**src/rtl/flit_injector_pkg.sv**
```systemverilog
// -----------------------------------------------------------------------------
// flit_injector_pkg -- local types of the flit injector.
// Holds only the injector FSM state encoding; every NoC-wide type and width
// comes from noc_params.
// -----------------------------------------------------------------------------
package flit_injector_pkg;

    typedef enum logic [1:0] {
        ST_IDLE    = 2'b00,
        ST_ALLOC   = 2'b01,
        ST_HEAD    = 2'b10,
        ST_PAYLOAD = 2'b11
    } inj_state_t;

endpackage

```
**src/rtl/noc_params.sv**
```systemverilog
// -----------------------------------------------------------------------------
// noc_params -- shared NoC parameters and flit types.
// Provides the virtual-channel count, the address, payload and data widths,
// the flit label enum and the packed flit_t structure used at router ports.
// Head flits carry the destination and the head payload; body and tail flits
// carry a raw payload of the same width.
// -----------------------------------------------------------------------------
package noc_params;

    localparam int VC_NUM            = 4;
    localparam int VC_SIZE           = (VC_NUM > 1) ? $clog2(VC_NUM) : 1;
    localparam int DEST_ADDR_SIZE_X  = 4;
    localparam int DEST_ADDR_SIZE_Y  = 4;
    localparam int HEAD_PAYLOAD_SIZE = 16;
    localparam int FLIT_DATA_SIZE    = DEST_ADDR_SIZE_X + DEST_ADDR_SIZE_Y + HEAD_PAYLOAD_SIZE;

    typedef enum logic [1:0] {
        HEAD     = 2'b00,
        BODY     = 2'b01,
        TAIL     = 2'b10,
        HEADTAIL = 2'b11
    } flit_label_t;

    typedef struct packed {
        logic [DEST_ADDR_SIZE_X-1:0]  x_dest;
        logic [DEST_ADDR_SIZE_Y-1:0]  y_dest;
        logic [HEAD_PAYLOAD_SIZE-1:0] head_pl;
    } head_data_t;

    typedef union packed {
        head_data_t                head_data;
        logic [FLIT_DATA_SIZE-1:0] bt_pl;
    } flit_data_t;

    typedef struct packed {
        flit_label_t        flit_label;
        logic [VC_SIZE-1:0] vc_id;
        flit_data_t         data;
    } flit_t;

endpackage

```
**src/rtl/flit_injector_vc_picker.sv**
```systemverilog
// -----------------------------------------------------------------------------
// vc_picker -- combinational virtual-channel selector.
// Searches the allocatable mask starting at start_ptr_i and wrapping modulo
// VC_NUM; the first set bit found is granted.
// Ports:
//   alloc_mask_i   in  VC_NUM   per-VC "free for a new packet"
//   start_ptr_i    in  VC_SIZE  index the search starts from
//   grant_o        out VC_NUM   one-hot grant (all zero when nothing is free)
//   grant_valid_o  out 1        at least one VC was granted
// -----------------------------------------------------------------------------
module vc_picker
    import noc_params::*;
(
    input  logic [VC_NUM-1:0]  alloc_mask_i,
    input  logic [VC_SIZE-1:0] start_ptr_i,
    output logic [VC_NUM-1:0]  grant_o,
    output logic               grant_valid_o
);

    logic [VC_SIZE-1:0] w_idx;

    // Rotating first-set search over the allocatable mask
    always_comb begin
        grant_o       = '0;
        grant_valid_o = 1'b0;
        w_idx         = '0;
        for (int k = 0; k < VC_NUM; k++) begin
            w_idx = VC_SIZE'((int'(start_ptr_i) + k) % VC_NUM);
            if (!grant_valid_o && alloc_mask_i[w_idx]) begin
                grant_o[w_idx] = 1'b1;
                grant_valid_o  = 1'b1;
            end else begin
                grant_valid_o  = grant_valid_o;
            end
        end
    end

endmodule

```
**src/rtl/flit_injector.sv**
```systemverilog
// -----------------------------------------------------------------------------
// flit_injector -- turns packet requests from a core into a flit stream for a
// router input port.
// A request (destination, head payload, length) is accepted in IDLE, a free
// virtual channel is allocated, the head flit is sent, then body/tail flits
// are taken from the payload stream. Flits are only issued while the
// downstream on/off credit of the chosen VC is high; the VC is held for the
// whole packet.
// Ports:
//   clk, rst                         clock, asynchronous active-low reset
//   pkt_valid_i / pkt_ready_o        packet request handshake
//   pkt_dest_x_i, pkt_dest_y_i       destination coordinates
//   pkt_head_pl_i                    head-flit payload
//   pkt_len_i                        packet length in flits (0 -> 1, clamped)
//   pld_valid_i/pld_ready_o/pld_data_i  body/tail payload stream
//   data_o, is_valid_o               registered flit output
//   is_on_off_i, is_allocatable_i    per-VC downstream status
// Configuration macro:
//   FLIT_INJECTOR_RR_VC_EN  defined: round-robin VC choice starting after the
//                           last granted VC; undefined: lowest free VC wins.
// -----------------------------------------------------------------------------
module flit_injector
    import noc_params::*;
    import flit_injector_pkg::*;
#(
    parameter int MAX_PKT_FLITS = 8,
    parameter int LEN_W         = $clog2(MAX_PKT_FLITS) + 1
) (
    input  logic                         clk,
    input  logic                         rst,
    input  logic                         pkt_valid_i,
    output logic                         pkt_ready_o,
    input  logic [DEST_ADDR_SIZE_X-1:0]  pkt_dest_x_i,
    input  logic [DEST_ADDR_SIZE_Y-1:0]  pkt_dest_y_i,
    input  logic [HEAD_PAYLOAD_SIZE-1:0] pkt_head_pl_i,
    input  logic [LEN_W-1:0]             pkt_len_i,
    input  logic                         pld_valid_i,
    output logic                         pld_ready_o,
    input  logic [FLIT_DATA_SIZE-1:0]    pld_data_i,
    output flit_t                        data_o,
    output logic                         is_valid_o,
    input  logic [VC_NUM-1:0]            is_on_off_i,
    input  logic [VC_NUM-1:0]            is_allocatable_i
);

    // Zero-length requests become single-flit packets; oversize ones are clamped
    function automatic logic [LEN_W-1:0] clamp_len(input logic [LEN_W-1:0] len_in);
        logic [LEN_W-1:0] v;
        if (len_in == '0) begin
            v = LEN_W'(1);
        end else if (len_in > LEN_W'(MAX_PKT_FLITS)) begin
            v = LEN_W'(MAX_PKT_FLITS);
        end else begin
            v = len_in;
        end
        return v;
    endfunction

    inj_state_t                   r_state;
    logic [DEST_ADDR_SIZE_X-1:0]  r_dest_x;
    logic [DEST_ADDR_SIZE_Y-1:0]  r_dest_y;
    logic [HEAD_PAYLOAD_SIZE-1:0] r_head_pl;
    logic [LEN_W-1:0]             r_len;
    logic [LEN_W-1:0]             r_cnt;
    logic [VC_SIZE-1:0]           r_cur_vc;
    flit_t                        r_data;
    logic                         r_valid;

    logic [VC_SIZE-1:0]           w_start_ptr;
    logic [VC_NUM-1:0]            w_grant;
    logic                         w_grant_valid;
    logic [VC_SIZE-1:0]           w_grant_idx;
    logic                         w_on;
    flit_t                        w_head_flit;
    flit_t                        w_pld_flit;

`ifdef FLIT_INJECTOR_RR_VC_EN
    logic [VC_SIZE-1:0]           r_rr_ptr;
    logic [VC_SIZE-1:0]           w_rr_next;

    assign w_start_ptr = r_rr_ptr;
    assign w_rr_next   = (w_grant_idx == VC_SIZE'(VC_NUM - 1)) ? '0 : w_grant_idx + VC_SIZE'(1);

    // Round-robin pointer: next search starts one past the VC just granted
    always_ff @(posedge clk or negedge rst) begin
        if (!rst) begin
            r_rr_ptr <= '0;
        end else if (r_state == ST_ALLOC && w_grant_valid) begin
            r_rr_ptr <= w_rr_next;
        end else begin
            r_rr_ptr <= r_rr_ptr;
        end
    end
`else
    assign w_start_ptr = '0;
`endif

    vc_picker u_vc_picker (
        .alloc_mask_i  (is_allocatable_i),
        .start_ptr_i   (w_start_ptr),
        .grant_o       (w_grant),
        .grant_valid_o (w_grant_valid)
    );

    // One-hot grant to VC index
    always_comb begin
        w_grant_idx = '0;
        for (int v = 0; v < VC_NUM; v++) begin
            if (w_grant[v]) begin
                w_grant_idx = VC_SIZE'(v);
            end else begin
                w_grant_idx = w_grant_idx;
            end
        end
    end

    assign w_on = is_on_off_i[r_cur_vc];

    // Candidate head and payload flits for the current packet
    always_comb begin
        w_head_flit                        = '0;
        w_head_flit.flit_label             = (r_len == LEN_W'(1)) ? HEADTAIL : HEAD;
        w_head_flit.vc_id                  = r_cur_vc;
        w_head_flit.data.head_data.x_dest  = r_dest_x;
        w_head_flit.data.head_data.y_dest  = r_dest_y;
        w_head_flit.data.head_data.head_pl = r_head_pl;

        w_pld_flit                         = '0;
        w_pld_flit.flit_label              = (r_cnt == LEN_W'(1)) ? TAIL : BODY;
        w_pld_flit.vc_id                   = r_cur_vc;
        w_pld_flit.data.bt_pl              = pld_data_i;
    end

    // Injector FSM with registered flit output
    always_ff @(posedge clk or negedge rst) begin
        if (!rst) begin
            r_state   <= ST_IDLE;
            r_dest_x  <= '0;
            r_dest_y  <= '0;
            r_head_pl <= '0;
            r_len     <= '0;
            r_cnt     <= '0;
            r_cur_vc  <= '0;
            r_data    <= '0;
            r_valid   <= 1'b0;
        end else begin
            r_valid <= 1'b0;
            case (r_state)
                ST_IDLE: begin
                    if (pkt_valid_i) begin
                        r_dest_x  <= pkt_dest_x_i;
                        r_dest_y  <= pkt_dest_y_i;
                        r_head_pl <= pkt_head_pl_i;
                        r_len     <= clamp_len(pkt_len_i);
                        r_state   <= ST_ALLOC;
                    end
                end
                ST_ALLOC: begin
                    if (w_grant_valid) begin
                        r_cur_vc <= w_grant_idx;
                        r_state  <= ST_HEAD;
                    end
                end
                ST_HEAD: begin
                    if (w_on) begin
                        r_data  <= w_head_flit;
                        r_valid <= 1'b1;
                        r_cnt   <= r_len - LEN_W'(1);
                        r_state <= (r_len == LEN_W'(1)) ? ST_IDLE : ST_PAYLOAD;
                    end
                end
                ST_PAYLOAD: begin
                    if (w_on && pld_valid_i) begin
                        r_data  <= w_pld_flit;
                        r_valid <= 1'b1;
                        r_cnt   <= r_cnt - LEN_W'(1);
                        if (r_cnt == LEN_W'(1)) begin
                            r_state <= ST_IDLE;
                        end
                    end
                end
                default: begin
                    r_state <= ST_IDLE;
                end
            endcase
        end
    end

    // Ready signals must react in the same cycle the credit changes, so they
    // are decoded from registered state rather than registered themselves.
    assign pkt_ready_o = rst && (r_state == ST_IDLE);
    assign pld_ready_o = (r_state == ST_PAYLOAD) && w_on;
    assign data_o      = r_data;
    assign is_valid_o  = r_valid;

endmodule

```
**config.mk**
```make
export PLATFORM = ihp-sg13g2
export DESIGN_NAME = flit_injector
export DESIGN_NICKNAME = d
export VERILOG_FILES = /design/src/rtl/flit_injector_pkg.sv /design/src/rtl/noc_params.sv /design/src/rtl/flit_injector_vc_picker.sv /design/src/rtl/flit_injector.sv
export SDC_FILE = /design/constraint.sdc
export NUM_CORES = 1
export LEC_CHECK = 0
export BUFFER_PORTS_ARGS = -buffer_cell sg13g2_buf_2
export CORE_MARGIN = 17
export CORE_UTILIZATION = 56
export CTS_CLUSTER_DIAMETER = 120
export CTS_CLUSTER_SIZE = 8
export DETAILED_ROUTE_END_ITERATION = 8
export PLACE_DENSITY = 0.87
export REMOVE_ABC_BUFFERS = 1
export SETUP_SLACK_MARGIN = 0.1
export SYNTH_ARGS = -nofsm -noshare
export SYNTH_HDL_FRONTEND = slang
export SYNTH_SLANG_ARGS = --single-unit
```
**constraint.sdc**
```tcl
create_clock -name clk -period 1.5 [get_ports clk]
set_input_delay 0.15 -clock clk [delete_from_list [all_inputs] [get_ports clk]]
set_output_delay 0.15 -clock clk [all_outputs]
set_load 0.02 [all_outputs]
```
==> qor.txt <==
Final ANT Viol Nets: 0
final worst setup slack: 0.237 ns
failing checks: max-fanout violations
clock sinks: 65
DR vias: 2,607
hold depth: 2
peak supply drop: 9980 µV
vias in the first global route: 2,720
Fin Hold WS: 0.0146 ns
hold_sp: pkt_head_pl_i[1]
Inst Count DP: 403
htree depth: 4
FF+latch count, synth: 65
Max Freq: 792 MHz
register area: 0.00318 mm²
first-pass GRT wire length: 18.1 mm
CP required: 1.70 ns
final hold violation count: 0
Max Clock Skew: 0.00538 ns
most common cell after layout, fill and taps aside: buf_2
Well Taps: 0
GRT Total Usage: 9.15%
share of cells above drive strength 1: 26.4%
height of the die: 133 µm
routability cong.: 0.517
xor and xnor fraction of the mapped netlist area: 0.532%
RR Endpoint: data_o[12]
CP arrival: 1.47 ns
Die ar.: 0.0176 mm²
IO Pins: 95
Main synth FF type: dfrbpq_1
final setup violation count: 0
Cell Area, Synth: 0.00545 mm²
max-fanout violation count: 1
multiplexer share of the synthesized area: 10.0%
initial DRC count: 180
grt total ovfl: 0
Gate Count Post-Synth: 287
multi-input logic area: 0.00205 mm²
synth top area cells: dfrbpq_1 58%, mux2_1 9.3%, o21ai_1 6.2%, a21oi_1 4.8%, and2_1 4.5%
Slew HR: 89.7%
RSZ-0062 raised after global routing: false
TritonCTS clock tree: done
Initial Utilization: 58.9%
largest family of logic cells by synthesized area: simple AND/OR/NAND/NOR gates
top cell type's share of synthesized area: 58.4%
Tot Pwr: 7.44 mW
commonest non-fill, non-tap cells in the layout: 97 x buf_2, 65 x dfrbpq_1, 37 x o21ai_1, 35 x buf_1, 32 x nand2_1
final wirelength: 11.7 mm
ant diodes: 0
crit share post-route: 84.2%
Power per Cell Area: 1050 mW/mm²
Layout fillers: 371
Die Width: 133 µm
Simple-Gate Fraction of Synth Area: 15.0%
Pins Over Slew Limit: 0
average cell area after synthesis: 19.0 µm²
Seq/Total Area, Yosys: 58.4%
clock latency on the worst-skew pair: 0.33 ns
Netlist cell types: 28
Reg clk slew, reported paths: 0.03 ns
R2R setup slack: 0.24 ns
DP Wirelength: 9.07 mm
CTS Root Cell: buf_4
Hold WC Path Type: in2reg
Area Growth Syn to Fin: 29.4%
maxcap violations: 0
post-synthesis compound-gate area fraction: 12.1%
Resize count post-CTS: 0
CTS buffer count: 17
DR vias/cell: 5.88
Rows: 25
Yosys warnings: 1
Finished Layout Cells: 443
crit path time final: 1.26 ns
hold path endpoint: r_head_pl[1]
clock buffer depth: 2
Place WS: 0.247 ns
Lkg Pwr: 198 nW
Reg2Reg Depth: 7
DR pass1 iterations: 4
initial antenna violation count: 0
DRC violations left: 0
Nets: 494
Setup crit start: r_cur_vc[0]
Worst Tran Pin Value: 0.259 ns
Startpoint Class: flip-flop
Port Buffer Count: 94
CORE AREA: 0.00925 mm²
critical path class: reg2reg
largest area contributor in the netlist: dfrbpq_1
Reg2Reg Launch Point: r_cur_vc[0]
worst-path fanout max: 8
status: complete, but fails checks
Crit. End Element: flip-flop
drt wl/cell: 26.4 µm
largest net degree at the start of global routing: 17
-- layout make-up --
type / count / share of cell area [%]
sequential: 65 / 45.2
clock buffer: 17 / 5.56
timing repair buffer: 142 / 18.5
clock inverter: 15 / 1.16
multi-input combinational: 197 / 29.1
inverter: 7 / 0.566
-- registers in the layout, indices dropped and copies added (netlist names), 2 cells and up --
name / count
r_dest_y: 4
r_len: 4
r_cnt: 4
r_head_pl: 16
data_o: 28
r_dest_x: 4
r_state: 2
r_cur_vc: 2
-- cell usage after synthesis, types with 3 or more instances --
cell and n:
mux2_1 28, nor2_1 5, buf_2 12, or2_1 3
nor3_1 6, inv_1 6, nand3_1 7, a21oi_1 29
buf_1 4, nand2_1 32, nand2b_1 5, and2_1 27
o21ai_1 37, dfrbpq_1 65
-- cells by family after synthesis --
family | after synthesis
and+or+nand+nor | 95
AOI/OAI and AO/OA | 71
DFF | 65
muxes | 29
buffers and inverters | 25
xor gates and xnor gates | 2
-- timing repair --
| item | 4_1_cts | 5_1_grt |
|---|---|---|
| setup buffers | 0 | 0 |
| endpoints found under the hold margin | 6 | 2 |
| hold buffers | 6 | 2 |
-- layer usage --
| layer | track usage [%] | share of wire [%] | routed length, µm | vias up |
|---|---|---|---|---|
| Metal5 | 0 | 0 | 0 | - |
| Metal4 | 0.267 | 3.4 | 402 | 0 |
| Metal3 | 12.8 | 40 | 4620 | 81 |
| Metal2 | 25.1 | 57 | 6670 | 1178 |
| Metal1 | - | - | - | 1348 |
-- worst max path at each step --
stage                            end  cells past startpoint
final                     data_o[12]                      7
after global routing       data_o[7]                      7
after CTS                 data_o[12]                      7
after detailed placement   data_o[7]                      7
after global placement    data_o[22]                      7
after floorplan           data_o[26]                      4
-- critical path: stages, from the launching register on --
cell,delay (ns)
dfrbpq_1,0.22
mux4_1,0.32
nand3_1,0.09
buf_2,0.13
buf_8,0.10
buf_1,0.14
nand2_1,0.09
o21ai_1,0.04
-- through the flow --
stage	setup TNS, ns	utilization, %	area (µm²)
6_report	0	76.2	7050
4_1_cts	0	75.9	7020
2_1_floorplan	-15.44	-	5280
3_3_place_gp	0	69.7	6450
5_1_grt	0	76.2	7050
3_5_place_dp	0	69.7	6450
-- power by group --
| part | internal (mW) | total (mW) | switching [mW] |
|---|---|---|---|
| sequential | 3.49 | 3.84 | 0.345 |
| clock | 0.832 | 1.34 | 0.505 |
| combinational | 1.01 | 2.26 | 1.25 |
| total | 5.34 | 7.43 | 2.10 |
(Power assumes the default switching activity.)
